<file path="src/rtl/mpc_sequencer_pkg.sv">
// Shared mixed-precision controller definitions: opcodes, vector formats,
// EX operand-mux selects and the sub-cycle ratio helper.
package mpc_sequencer_pkg;

    localparam logic [6:0]  OPCODE_VECOP  = 7'h57;
    localparam logic [6:0]  OPCODE_SYSTEM = 7'h73;

    localparam int unsigned NBITS_MAX_KER = 8;
    localparam int unsigned MPC_CTX_NUM   = 2;
    localparam int unsigned MPC_RATIO_W   = 4;
    localparam int unsigned MPC_NUM_DOTP  = 6;

    // DOTUP, DOTUSP, DOTSP, SDOTUP, SDOTUSP, SDOTSP
    localparam logic [MPC_NUM_DOTP-1:0][5:0] MPC_DOTP_FUNCT6 = {
        6'b101110, 6'b101010, 6'b101000,
        6'b100110, 6'b100010, 6'b100000
    };

    typedef enum logic [3:0] {
        IVEC_FMT_16,
        IVEC_FMT_8,
        IVEC_FMT_4,
        IVEC_FMT_2,
        MIXED_2x4,
        MIXED_4x8,
        MIXED_8x16,
        MIXED_2x8,
        MIXED_4x16,
        MIXED_2x16
    } ivec_mode_fmt;

    typedef enum logic [1:0] {
        MPC_CSR,
        MPC_CSR_WRITE,
        MPC_MIX_CNTRL
    } mux_sel_mpc;

    function automatic logic [MPC_RATIO_W-1:0] mpc_ratio(input ivec_mode_fmt fmt);
        case (fmt)
            MIXED_2x4, MIXED_4x8, MIXED_8x16: mpc_ratio = MPC_RATIO_W'(2);
            MIXED_2x8, MIXED_4x16:            mpc_ratio = MPC_RATIO_W'(4);
            MIXED_2x16:                       mpc_ratio = MPC_RATIO_W'(8);
            default:                          mpc_ratio = MPC_RATIO_W'(1);
        endcase
    endfunction

endpackage

</file>
<file path="src/rtl/mpc_sequencer_ctx_counter.sv">
// One accumulation context: skip counter gating a modulo-ratio sub-cycle counter.
module mpc_ctx_counter
    import mpc_sequencer_pkg::*;
#(
    parameter int unsigned NBITS_CYC  = 3,
    parameter int unsigned NBITS_SKIP = NBITS_MAX_KER
) (
    input  logic                   clk,
    input  logic                   rst_n,
    input  logic                   clear,
    input  logic                   load,
    input  logic [NBITS_CYC-1:0]   load_val,
    input  logic                   step,
    input  logic [NBITS_SKIP:0]    skip_eff,
    input  logic [MPC_RATIO_W-1:0] ratio,
    output logic [NBITS_CYC-1:0]   cycle,
    output logic [NBITS_CYC-1:0]   next_cycle,
    output logic                   cyc_step,
    output logic                   wrap,
    output logic                   busy
);

    localparam int unsigned CMP_W = (NBITS_CYC > MPC_RATIO_W) ? NBITS_CYC : MPC_RATIO_W;

    logic [NBITS_CYC-1:0]  cycle_q;
    logic [NBITS_SKIP-1:0] skip_q;
    logic [NBITS_SKIP:0]   skip_inc;
    logic                  skip_done;
    logic                  at_last;

    always_comb begin
        skip_inc  = {1'b0, skip_q} + (NBITS_SKIP+1)'(1);
        skip_done = !(skip_inc < skip_eff);
        cyc_step  = step && skip_done && (ratio > MPC_RATIO_W'(1));
        // >= rather than == so out-of-range CSR writes still wrap on the next step
        at_last   = CMP_W'(cycle_q) >= CMP_W'(ratio - MPC_RATIO_W'(1));
        next_cycle = cycle_q;
        if (cyc_step)
            next_cycle = at_last ? '0 : cycle_q + NBITS_CYC'(1);
        wrap = cyc_step && at_last && (cycle_q != '0);
    end

    always_ff @(posedge clk or negedge rst_n) begin
        if (!rst_n) begin
            cycle_q <= '0;
            skip_q  <= '0;
        end else if (clear) begin
            cycle_q <= '0;
            skip_q  <= '0;
        end else if (load) begin
            cycle_q <= load_val;
            skip_q  <= '0;
        end else if (step) begin
            if (skip_done) begin
                skip_q  <= '0;
                cycle_q <= next_cycle;
            end else begin
                skip_q  <= skip_inc[NBITS_SKIP-1:0];
            end
        end
    end

    assign cycle = cycle_q;
    assign busy  = (cycle_q != '0) || (skip_q != '0);

endmodule

</file>
<file path="src/rtl/mpc_sequencer.sv">
// Multi-context mixed-precision cycle controller: dotp/CSR decode, per-context
// counters, selected-context readout and the registered EX operand-mux select.
module mpc_sequencer
    import mpc_sequencer_pkg::*;
#(
    parameter int unsigned NUM_CTX    = MPC_CTX_NUM,
    parameter int unsigned NBITS_CYC  = 3,
    parameter int unsigned NBITS_SKIP = NBITS_MAX_KER,
    parameter logic [11:0] CSR_ADDR   = 12'h00D,
    localparam int unsigned CTX_W     = (NUM_CTX > 1) ? $clog2(NUM_CTX) : 1
) (
    input  logic                 clk,
    input  logic                 rst_n,
    input  logic                 illegal_insn_i,
    input  logic                 is_decoding_i,
    input  logic                 ex_ready_i,
    input  logic [31:0]          instr_rdata_i,
    input  ivec_mode_fmt         ivec_fmt_i,
    input  logic [CTX_W-1:0]     ctx_sel_i,
    input  logic [NBITS_SKIP-1:0] skip_size_i,
    input  logic                 csr_we_i,
    input  logic [NBITS_CYC-1:0] csr_wdata_i,
    input  logic                 flush_i,
    output logic [NBITS_CYC-1:0] cycle_o,
    output logic [NBITS_CYC-1:0] next_cycle_o,
    output logic                 mux_sel_wcsr_o,
    output mux_sel_mpc           mux_sel_mpc_o,
    output logic                 wrap_o,
    output logic [NUM_CTX-1:0]   busy_o
);

    logic                   is_dotp;
    logic                   is_csrw;
    logic                   fire;
    logic [NBITS_SKIP:0]    skip_eff;
    logic [MPC_RATIO_W-1:0] ratio;
    logic                   wrap_sel;
    logic                   unused_instr;

    logic [NBITS_CYC-1:0] cycle_a      [NUM_CTX];
    logic [NBITS_CYC-1:0] next_cycle_a [NUM_CTX];
    logic                 cyc_step_a   [NUM_CTX];
    logic                 wrap_a       [NUM_CTX];

    assign unused_instr = ^{instr_rdata_i[19:14], instr_rdata_i[11:7]};
    assign ratio        = mpc_ratio(ivec_fmt_i);

    always_comb begin
        is_dotp = 1'b0;
        if (instr_rdata_i[6:0] == OPCODE_VECOP) begin
            for (int unsigned i = 0; i < MPC_NUM_DOTP; i++)
                if (instr_rdata_i[31:26] == MPC_DOTP_FUNCT6[i])
                    is_dotp = 1'b1;
        end
        is_csrw  = (instr_rdata_i[6:0] == OPCODE_SYSTEM) &&
                   (instr_rdata_i[13:12] == 2'b01) &&
                   (instr_rdata_i[31:20] == CSR_ADDR);
        fire     = !illegal_insn_i && is_decoding_i && ex_ready_i && is_dotp;
        skip_eff = (skip_size_i == '0) ? (NBITS_SKIP+1)'(1) : {1'b0, skip_size_i};
    end

    for (genvar g = 0; g < NUM_CTX; g++) begin : g_ctx
        logic sel;
        assign sel = (ctx_sel_i == CTX_W'(g));

        mpc_ctx_counter #(
            .NBITS_CYC  (NBITS_CYC),
            .NBITS_SKIP (NBITS_SKIP)
        ) u_ctx (
            .clk        (clk),
            .rst_n      (rst_n),
            .clear      (flush_i),
            .load       (csr_we_i && sel),
            .load_val   (csr_wdata_i),
            .step       (fire && sel),
            .skip_eff   (skip_eff),
            .ratio      (ratio),
            .cycle      (cycle_a[g]),
            .next_cycle (next_cycle_a[g]),
            .cyc_step   (cyc_step_a[g]),
            .wrap       (wrap_a[g]),
            .busy       (busy_o[g])
        );
    end

    always_comb begin
        cycle_o        = '0;
        next_cycle_o   = '0;
        mux_sel_wcsr_o = 1'b0;
        wrap_sel       = 1'b0;
        for (int unsigned i = 0; i < NUM_CTX; i++) begin
            if (ctx_sel_i == CTX_W'(i)) begin
                cycle_o        = cycle_a[i];
                next_cycle_o   = next_cycle_a[i];
                mux_sel_wcsr_o = cyc_step_a[i];
                wrap_sel       = wrap_a[i];
            end
        end
    end

    // A wrap only counts if the step actually commits (no flush / CSR override)
    always_ff @(posedge clk or negedge rst_n) begin
        if (!rst_n) begin
            mux_sel_mpc_o <= MPC_CSR;
            wrap_o        <= 1'b0;
        end else begin
            wrap_o <= wrap_sel && !flush_i && !csr_we_i;
            if (is_decoding_i) begin
                if (is_csrw)
                    mux_sel_mpc_o <= MPC_CSR_WRITE;
                else if (is_dotp)
                    mux_sel_mpc_o <= MPC_MIX_CNTRL;
                else
                    mux_sel_mpc_o <= MPC_CSR;
            end
        end
    end

endmodule
</file>
<file path="config.mk">
export PLATFORM = ihp-sg13g2
export DESIGN_NAME = mpc_sequencer
export DESIGN_NICKNAME = d
export VERILOG_FILES = /design/src/rtl/mpc_sequencer_pkg.sv /design/src/rtl/mpc_sequencer_ctx_counter.sv /design/src/rtl/mpc_sequencer.sv
export SDC_FILE = /design/constraint.sdc
export NUM_CORES = 1
export LEC_CHECK = 0
export CAP_MARGIN = 20
export CORE_MARGIN = 25
export CORE_UTILIZATION = 40
export DETAILED_ROUTE_END_ITERATION = 10
export DONT_BUFFER_PORTS = 1
export PLACE_DENSITY_LB_ADDON = 0.25
export SLEW_MARGIN = 30
export SYNTH_ARGS = -nofsm -noshare
export SYNTH_HDL_FRONTEND = slang
export SYNTH_HIERARCHICAL = 1
export SYNTH_SLANG_ARGS = --single-unit
</file>
<file path="constraint.sdc">
create_clock -name clk -period 2.5 [get_ports clk]
set_input_delay 0.375 -clock clk [delete_from_list [all_inputs] [get_ports clk]]
set_output_delay 0.375 -clock clk [all_outputs]
set_load 0.1 [all_outputs]
</file>
* Word level (Yosys, flattened, before mapping)
Cells that the tools add are included.
W data, S select, Z words.
** Operators by class
- Add/sub/neg operators :: 5
- Multipliers :: 0
- Divide/modulo/power cells :: 0
- $lt $le $gt $ge :: 5
- Equal/unequal tests :: 18
- Shift-type cells :: 0
- Mux-type cells :: 35
- Bitwise logic cells :: 1
- Reduce and logical (&&, ||, !) cells :: 37
** Operators by type and width (number)
- $mux W8 :: 9
- $mux W3 :: 14
- $eq A6 B6 Y1 const B :: 6
- $logic_and A1 B1 Y1 :: 19
- $add A8 B1 Y9 const B :: 2
- $lt A9 B8 Y1 :: 2
- $eq A4 B3 Y1 const B :: 4
- $reduce_bool A8 Y1 :: 2
- $eq A7 B7 Y1 const B :: 2
- $eq A12 B4 Y1 const B :: 1
- $pmux W4 S3 :: 1
- $reduce_bool A3 Y1 :: 4
- $mux W1 :: 9
- $eq A4 B4 Y1 const B :: 2
- $ge A3 B4 Y1 :: 2
- $logic_not A8 Y1 :: 1
- $add A3 B1 Y3 const B :: 2
- $ne A3 B2 Y1 const B :: 2
- $logic_not A1 Y1 :: 5
- $gt A4 B1 Y1 const B :: 1
- $mux W2 :: 2
- $reduce_and A2 Y1 :: 2
- $sub A4 B1 Y4 const B :: 1
- $reduce_or A3 Y1 :: 1
- 4 further kinds :: 5
** Storage, ports and cells
- Bits in registers :: 25
- Bits in latches :: 0
- Bits in writable memories :: 0
- Bits in read-only memories :: 0
- Input bits :: 55
- Output and inout bits :: 12
- Word-level logic and storage cells :: 107
- Memories kept :: 0

* Depth between registers and ports, before layout
Gate-level depths: netlist of the first run.
- Depth in word-level cells :: 17
- Gate-level depth with buffers :: 13
- Gate-level depth less buffers :: 12

* Hierarchy
Netlist of the first run, hierarchy kept.
** By module, submodules not included
- mpc_ctx_counter :: times used 2, cells each 164, area an instance 2032.0 um2, seq. area each 538.9 um2
- mpc_sequencer :: times used 1, cells each 51, area an instance 649.6 um2, seq. area each 147.0 um2

* Worst setup path before layout of the first run
No wires, ideal clock.
- Path type :: input port to output port
- From :: in is_decoding_i
- To :: out next_cycle_o[1]
- Data arrival time :: 2.012 ns
- Data required time :: 2.125 ns
- Slack :: 0.113 ns
- Cell stages on the path :: 11
- Buffers on the path :: 1
- Cell sequence :: nand4_1 nor4_2 nand4_1 nor4_1 buf_1 nand2b_1 nor3_2 and4_1 nor2_1 a21oi_1 mux2_1
** RTL lines
- start: declaration :: line mpc_sequencer.sv:15 : input logic is_decoding_i,
- end: declaration :: line mpc_sequencer.sv:25 : output logic [NBITS_CYC-1:0] next_cycle_o,

==> results of run 1 <==
sequential cells by signal (all words and copies together), names as in the netlist:
register            count
g_ctx.u_ctx/skip_q     16
mux_sel_mpc_o           2
wrap_o                  1
g_ctx.u_ctx/cycle       6
worst paths after layout:
path	startpoint	end	slack, ns	cells past startpoint
hold / removal	flush_i	g_ctx[0].u_ctx/cycle[1]	0.23	1
hold reg to reg	g_ctx[1].u_ctx/skip_q[4]	g_ctx[1].u_ctx/skip_q[4]	0.37	2
setup reg to reg	g_ctx[0].u_ctx/skip_q[3]	g_ctx[0].u_ctx/skip_q[4]	0.59	10
setup / recovery	is_decoding_i	next_cycle_o[1]	0.14	13
max in group asynchronous	rst_n	wrap_o	2.20	0
min in group asynchronous	rst_n	g_ctx[1].u_ctx/cycle[1]	0.27	0
what timing repair did:
action / CTS / global route
hold buffers: 0 / 0
setup buffers: 0 / 9
endpoints found under the setup margin: 0 / 3
endpoints found under the hold margin: 0 / 0
gates resized for setup: 0 / 1
area by class of cell:
type / instances / area (µm²)
clock buffer: 5 / 72.6
clock inverter: 3 / 16.3
fill: 759 / 6530
inverter: 35 / 191
multi-input combinational: 301 / 3040
sequential: 25 / 1220
tie: 6 / 43.5
timing repair buffer: 33 / 314
per-stage QoR:
step / worst slack, ns / TNS (ns) / instance area, µm²
global route: -0.000364 / -0.000364 / 4900
floorplan: 0.113 / 0 / 4750
finish: 0.140 / 0 / 4900
detailed placement: 0.104 / 0 / 4730
CTS: 0.0624 / 0 / 4820
global placement: 0.149 / 0 / 4730
metal layers:
layer   global-route usage  wire, µm  share of wire  vias to the layer above
Metal1                   -         -              -                     1407
Metal3              0.0976      4950           0.47                       38
Metal2               0.129      5490           0.52                     1238
Metal5                   0         0              0                        -
Metal4            0.000527       169          0.016                        0
report_power, final:
| group | internal (mW) | switching, mW |
|---|---|---|
| sequential | 0.545 | 0.00617 |
| clock | 0.0778 | 0.0957 |
| combinational | 0.0457 | 0.0855 |
layout by cell type (no fill, tap or decap):
cell / count
buf_1: 24
a221oi_1: 14
buf_8: 4
dfrbpq_1: 25
or3_1: 2
nand3_1: 11
tielo: 6
nand2_2: 2
nand2_1: 19
mux2_1: 7
a21oi_1: 39
a21o_1: 3
or4_1: 2
and3_1: 4
nor2_2: 2
and4_1: 7
nor2_1: 31
nand4_1: 7
nor3_1: 25
buf_2: 5
xnor2_1: 10
o21ai_1: 33
xor2_1: 2
nor4_1: 12
nor4_2: 2
mux2_2: 2
a22oi_1: 6
nor2b_1: 19
nand2b_1: 20
or2_1: 6
nor3_2: 2
and2_1: 12
buf_4: 5
inv_1: 38
worst register-to-register path: stages (launching register included):
cell	delay [ns]
dfrbpq_1	0.28
nand4_1	0.29
or4_1	0.25
o21ai_1	0.05
a221oi_1	0.10
o21ai_1	0.06
buf_2	0.13
buf_1	0.14
nand2_2	0.10
o21ai_1	0.28
nor3_1	0.11
Yosys cell counts (3+ instances only):
library cell,count,area (µm²)
o21ai_1,33,299
nand4_1,7,76.2
nor2b_1,19,172
a21o_1,3,38.1
buf_1,5,36.3
nor4_1,13,142
nand2b_1,20,181
xnor2_1,10,145
a22oi_1,6,65.1
mux2_1,7,127
nand2_1,19,138
and2_1,12,109
nand3_1,11,99.8
dfrbpq_1,25,1220
buf_8,8,189
buf_2,4,36.3
inv_1,35,191
or2_1,6,54.4
a221oi_1,14,203
nor3_1,25,227
and3_1,4,50.8
and4_1,7,102
a21oi_1,39,354
nor2_1,31,225
kinds of logic (layout without fill, tap and decap cells):
logic type / after synthesis / after routing / synth area share
and+or+nand+nor: 185 / 185 / 0.367
AOI/OAI and AO/OA: 95 / 95 / 0.204
buffers and inverters: 52 / 76 / 0.0958
DFF: 25 / 25 / 0.260
xor gates and xnor gates: 12 / 12 / 0.0370
muxes: 9 / 9 / 0.0354
other: 1 / 6 / 0.00154
==> flow_metrics.tcl, run 1 <==
set metrics [dict create \
    outcome "finished, final reports clean" \
    drv_fanout 0 \
    dp_cells 391 \
    syn_inst 379 \
    numCtsBuffers 5 \
    gr-usage-all-layers 0.0560 \
    synth_area_um2 4710 \
    drt_pass1_iterations 4 \
    start_util 0.412 \
    power_density_nw_per_um2 175 \
    clkLatencyLatePin_ns 0.20 \
    finalClockSkew_ns 0.00182 \
    min_period_ns 2.36 \
    cp.arrival_ns 1.98 \
    ys_types 33 \
    nNetsFinal 462 \
    cp_max_fo 5 \
    cpMostUsedCell "nand4_1" \
    port-buffer-count 0 \
    nWellTaps 0 \
    gp_congestion 0.507 \
    avgSynthCellArea_um2 12.4 \
    dieArea_um2 25100 \
    htree_levels 2 \
    grt_overflow_total 0 \
    start_kind "input pin" \
    ios 67 \
    hpwl_um 8310 \
    die_width_um 159 \
    endpoint_kind "output port" \
    maxSlewHeadroom 0.818 \
    report.final.hold_viol_count 0 \
    fin_cells 408 \
    maxCapViolations 0 \
    drc 0 \
    power_uw 856 \
    grt_start_max_net_pins 26 \
    wl_um 10600 \
    fmax_ghz 0.424 \
    first_iter_violations 194 \
    core-area_um2 11400 \
    root_buffer "buf_4" \
    criticalPathCategory "input pin to output port" \
    worst_hold_slack_ns 0.226 \
    vias 2683 \
    grt_pass1_wl_um 16700 \
    grt_pass1_vias 2709 \
    path_cells "nand4_1 -> nor4_2 -> nand4_1 -> buf_2 -> nor4_1 -> buf_1 -> nand2b_1 -> nor3_2 -> and4_1 -> nor2_1 -> a21oi_1 -> mux2_1 -> buf_8" \
    critical_path_buf_inv_count 3 \
    path_clk_slew_ns 0.05 \
    cts.sinks 25 \
    routedWlPerCell_um 26.0 \
    clk_path_buf_depth 2 \
    cp.required_ns 2.12 \
    antenna_found_initial 0 \
    vdd.ir_drop.worst_mv 1.20 \
    drive_above_1_share 0.0588 \
    max_stage_delay_ns 0.21 \
    yosys_most_used_dff "dfrbpq_1" \
    slew_viol_final 0 \
    die_h_um 159 \
    post_drt_via_cell_ratio 6.58 \
    tightest_slew_ns 0.457 \
    yosys_warnings 5 \
    ys_ff_latch 25 \
    rows 28 \
    ys_seq_area_frac 0.260 \
    ant_nets 0 \
    cp_slowest_cell "and4_1" \
    cts_tree "done" \
    n_antenna_cell 0 \
    area_delta_synth_final_pct 4.00 \
    leakage_nw 419 \
    fin_crit_sh 0.944 \
    path_delay_family "simple AND/OR/NAND/NOR gates" \
    setup_viol_count_final 0 \
    final_core_util 0.429 \
    min_path_type "input pin to flip-flop" \
]
(Power assumes the default switching activity.)
==> inputs of run 2 (changes only) <==
Settings changed: CORE_UTILIZATION 40 to 30.
==> flow_metrics.tcl, run 2 (synthesis gave the netlist of run 1 again) <==
set metrics [dict create \
    start_util 0.312 \
    setup_viol_count_final 0 \
    dieArea_um2 30700 \
    cp_max_fo 4 \
    hpwl_um 8960 \
    numCtsBuffers 5 \
    post_drt_via_cell_ratio 6.68 \
    postCtsHoldBufs 0 \
    drv_fanout 0 \
    wl_metal2_um 5140 \
    vias 2751 \
    fmax_ghz 0.424 \
    fin_crit_sh 0.942 \
    r2r_cells 10 \
    path_clk_slew_ns 0.06 \
    wl_metal4_um 376 \
    htree_levels 2 \
    gp_congestion 0.581 \
    clkLatencyLatePin_ns 0.20 \
    outcome "finished, final reports clean" \
    wl_um 11400 \
    grt_pass1_wl_um 17700 \
    metal3_length_um 5890 \
    power_density_nw_per_um2 175 \
    min_period_ns 2.36 \
    finalClockSkew_ns 0.00652 \
    antenna_found_initial 0 \
    reg2reg_from "g_ctx[1].u_ctx/skip_q[3]" \
    rsz0062_at_grt "yes" \
    cts.sinks 25 \
    grt_overflow_total 0 \
    routedWlPerCell_um 27.7 \
    area_delta_synth_final_pct 4.93 \
    cp.required_ns 2.12 \
    port-buffer-count 0 \
    min-delay-start "flush_i" \
    leakage_nw 639 \
    report.final.hold_viol_count 0 \
    min_path_type "input pin to flip-flop" \
    cp.arrival_ns 1.98 \
    die_width_um 175 \
    n_antenna_cell 0 \
    drive_above_1_share 0.0655 \
    nWellTaps 0 \
    grt_start_max_net_pins 26 \
    r2r_setup_slack_ns 0.63 \
    hold-path-endpoint "g_ctx[0].u_ctx/cycle[1]" \
    core-area_um2 15100 \
    criticalPathCategory "input pin to output port" \
    maxCapViolations 0 \
    post-place-ws_ns 0.0456 \
    r2r_end "g_ctx[1].u_ctx/skip_q[4]" \
    ant_nets 0 \
    die_h_um 175 \
    start_kind "input pin" \
    top_register "g_ctx.u_ctx/skip_q" \
    final_core_util 0.328 \
    first_iter_violations 165 \
    nNetsFinal 466 \
    fin_area_um2 4950 \
    endpoint_kind "output port" \
    final_cell_mix "39 x a21oi_1, 38 x inv_1, 33 x o21ai_1, 31 x nor2_1, 27 x buf_1" \
    largest_reg_flops 16 \
    hold_depth 1 \
    tightest_slew_ns 0.455 \
    slew_viol_final 0 \
    clk_path_buf_depth 2 \
    drt_pass1_iterations 4 \
    final.setup.tns_ns 0 \
    ios 67 \
    dr.max_layer_used "Metal4" \
    final_common_cell "a21oi_1" \
    root_buffer "buf_4" \
    cts_tree "done" \
    drc 0 \
    setup_slack_ns 0.144 \
    gr-usage-all-layers 0.0489 \
    grt_pass1_vias 2821 \
    place_area_um2 4740 \
    rows 32 \
    vdd.ir_drop.worst_mv 2.67 \
    maxSlewHeadroom 0.818 \
]
## run 2: cell types whose count changed in the layout (fill, tap and decap cells not counted)
| cell | previous run | this run |
|---|---|---|
| and4_2 | 0 | 1 |
| buf_1 | 24 | 27 |
| buf_2 | 5 | 6 |
| and4_1 | 7 | 6 |
| nor4_2 | 2 | 3 |
| nor4_1 | 12 | 11 |
## run 2: report_power, final
part	internal, mW	switching, mW
clock	0.0779	0.102
combinational	0.0459	0.0872
sequential	0.544	0.00629
total	0.668	0.195
## run 2: worst max-delay path, cell delays in order
cell and delay (ns):
nand4_1 0.12, nor4_2 0.20, nand4_1 0.12, buf_2 0.12
nor4_2 0.09, buf_2 0.11, nand2b_1 0.09, nor3_2 0.14
and4_1 0.21, nor2_1 0.04, a21oi_1 0.08, mux2_1 0.15
buf_8 0.13
## run 2: cell type report
cell class                      instances  area, µm²
Fill cell                            1070      10100
Multi-Input combinational cell        301       3050
Sequential cell                        25       1220
Timing Repair Buffer                   37        345
Inverter                               35        191
Clock buffer                            5       72.6
Tie cell                                6       43.5
Clock inverter                          3       16.3
## run 2: how the worst max path moves through the flow
stage	startpoint	to	slack, ns	depth (start not counted)
2_1_floorplan	is_decoding_i	next_cycle_o[1]	0.11	11
3_3_place_gp	is_decoding_i	next_cycle_o[1]	0.10	12
3_5_place_dp	is_decoding_i	next_cycle_o[2]	0.05	12
4_1_cts	g_ctx[1].u_ctx/skip_q[3]	next_cycle_o[1]	0.01	10
5_1_grt	g_ctx[0].u_ctx/skip_q[3]	next_cycle_o[1]	-0.03	11
6_report	is_decoding_i	next_cycle_o[1]	0.14	13
## run 2: metal layers
metal / vias up / GRT usage
Metal5: - / 0
Metal4: 0 / 0.00144
Metal3: 71 / 0.0928
Metal2: 1266 / 0.102
Metal1: 1414 / -
## run 2: what timing repair did
| action | 4_1_cts | 5_1_grt |
|---|---|---|
| setup buffers | 0 | 12 |
| endpoints found under the setup margin | 0 | 4 |
| gates resized for setup | 0 | 4 |
| endpoints found under the hold margin | 0 | 0 |
## run 2: metrics by stage
stage	hold slack (ns)	total power, mW	instances
floorplan	0.346	0.663	384
global placement	0.374	0.689	392
detailed placement	0.380	0.690	392
CTS	0.215	0.870	400
global route	0.208	0.897	412
finish	0.219	0.864	412
==> inputs of run 3 (changes only) <==
Settings changed: ABC_AREA from default to 1, MAX_ROUTING_LAYER from default to Metal4.
==> flow_metrics.tcl, run 3 <==
set metrics [dict create \
    htree_levels 2 \
    gr-usage-all-layers 0.0567 \
    reg2reg_from "g_ctx[1].u_ctx/skip_q[0]" \
    cp.required_ns 2.12 \
    place_area_um2 4170 \
    yosys_most_used_dff "dfrbpq_1" \
    grt_start_max_net_pins 26 \
    wl_um 8570 \
    port-buffer-count 0 \
    start_kind "flip-flop" \
    dp_cells 364 \
    synth_top_area_share 0.299 \
    path_clk_slew_ns 0.05 \
    ys_ff_latch 25 \
    cp_slowest_cell "dfrbpq_1" \
    area_delta_synth_final_pct 4.79 \
    synth_top_area_cell "dfrbpq_1" \
    antenna_found_initial 0 \
    setup.worst_path.start "g_ctx[1].u_ctx/skip_q[0]" \
    yosysMostFrequentCell "nand2_1" \
    dieArea_um2 27800 \
    criticalPathCategory "flip-flop to output port" \
    cts_tree "done" \
    drt_pass1_iterations 4 \
    slew_viol_final 0 \
    drc 0 \
    rows 30 \
    grt_pass1_wl_um 13300 \
    yosys_warnings 5 \
    power_density_nw_per_um2 214 \
    wl_metal4_um 31 \
    die_h_um 167 \
    tightest_slew_ns 0.441 \
    start_util 0.311 \
    top_register "g_ctx.u_ctx/skip_q" \
    drv_fanout 0 \
    endpoint_kind "output port" \
    final_common_cell "nand2_1" \
    finalClockSkew_ns 0.00406 \
    largest_reg_flops 16 \
    cp.arrival_ns 1.89 \
    hpwl_um 7270 \
    gp_congestion 0.706 \
    post-place-ws_ns 0.154 \
    root_buffer "buf_4" \
    ant_nets 0 \
    min_period_ns 2.26 \
    first_iter_violations 67 \
    nWellTaps 0 \
    numCtsBuffers 5 \
    synthTopCellsByArea "dfrbpq_1 30%, nand2_1 11%, inv_1 6.9%" \
    maxCapViolations 0 \
    fin_crit_sh 0.904 \
    maxSlewHeadroom 0.824 \
    final.setup.tns_ns 0 \
    clk_path_buf_depth 2 \
    synth_commonest_cells "61 x nand2_1, 52 x inv_1, 39 x nor2_1" \
    fmax_ghz 0.442 \
    routedWlPerCell_um 22.8 \
    ios 67 \
    n_antenna_cell 0 \
    outcome "finished, final reports clean" \
    fin_area_um2 4290 \
    clkLatencyLatePin_ns 0.20 \
    setup_slack_ns 0.240 \
    synth_area_um2 4090 \
    core-area_um2 13200 \
    metal3_length_um 4280 \
    wl_metal2_um 4270 \
    leakage_nw 561 \
    final_cell_mix "61 x nand2_1, 55 x inv_1, 39 x nor2_1, 30 x o21ai_1, 25 x dfrbpq_1" \
    path_cells "nand3_1 -> nor2_2 -> nand3_1 -> nand2_1 -> nand2_2 -> a21oi_1 -> nand2_1 -> nand2_2 -> nand2_2 -> nand2_2 -> nand2_2 -> o21ai_1 -> mux2_1 -> buf_2" \
    syn_inst 355 \
    cpMostUsedCell "nand2_2" \
    avgSynthCellArea_um2 11.5 \
    cts.sinks 25 \
    drive_above_1_share 0.133 \
    cp_max_fo 6 \
    vdd.ir_drop.worst_mv 1.77 \
    setup_viol_count_final 0 \
    fin_cells 376 \
    ys_seq_area_frac 0.299 \
    ys_types 27 \
    die_width_um 167 \
    min_path_type "input pin to flip-flop" \
    rsz0062_at_grt "no" \
    vias 2125 \
    post_drt_via_cell_ratio 5.65 \
    nNetsFinal 430 \
    max_stage_delay_ns 0.25 \
    grt_pass1_vias 2215 \
    grt_overflow_total 0 \
    min-delay-start "is_decoding_i" \
    report.final.hold_viol_count 0 \
]
[run 3: repair_timing]
item                                    4_1_cts  5_1_grt
endpoints found under the setup margin        0        2
hold buffers                                  0        0
resized for setup                             0        0
setup buffers                                 0        4
[run 3: layout make-up]
| cell class | count | area, µm² |
|---|---|---|
| inverter | 57 | 319 |
| fill | 926 | 8890 |
| multi-input combinational | 267 | 2500 |
| clock inverter | 3 | 16.3 |
| tie | 4 | 29.0 |
| sequential | 25 | 1220 |
| clock buffer | 5 | 72.6 |
| timing repair buffer | 15 | 123 |
[run 3: path summary, 6_finish.rpt]
check / endpoint / slack, ns / cells past startpoint
hold reg to reg: g_ctx[1].u_ctx/skip_q[7] / 0.34 / 2
max in group asynchronous: g_ctx[0].u_ctx/skip_q[5] / 2.19 / 0
setup reg to reg: g_ctx[1].u_ctx/skip_q[5] / 0.80 / 14
hold / removal: mux_sel_mpc_o[1] / 0.25 / 1
setup / recovery: next_cycle_o[0] / 0.24 / 14
min in group asynchronous: g_ctx[1].u_ctx/skip_q[0] / 0.27 / 0
[run 3: logic make-up after synthesis]
group	after synthesis	synth area share
buf+inv	62	0.0874
other cells	1	0.00177
flops	25	0.299
xor+xnor	8	0.0284
simple gates	199	0.433
compound gates	53	0.119
mux	7	0.0310
[run 3: per-stage QoR]
step	power [mW]	utilization	hold WS, ns
after floorplan	0.724	-	0.301
after global placement	0.754	0.316	0.320
after detailed placement	0.756	0.316	0.321
after CTS	0.923	0.323	0.248
after global routing	0.955	0.325	0.243
final	0.918	0.325	0.253
[run 3: critical path: cells and delay by family, from the launching register on]
kind / cells / cell delay (ns)
simple gates: 10 / 0.86
flops: 1 / 0.25
compound gates: 2 / 0.22
buf+inv: 1 / 0.22
mux: 1 / 0.13
[run 3: report_power, final]
part / switching, mW / internal (mW)
Clock: 0.0916 / 0.0776
Combinational: 0.119 / 0.0553
Sequential: 0.0160 / 0.558
Total: 0.226 / 0.691
[run 3: layer usage]
metal,vias up,share of wire,global-route usage
Metal4,0,0.0036,0
Metal5,-,0,-
Metal2,923,0.50,0.0898
Metal1,1194,-,-
Metal3,8,0.50,0.0752
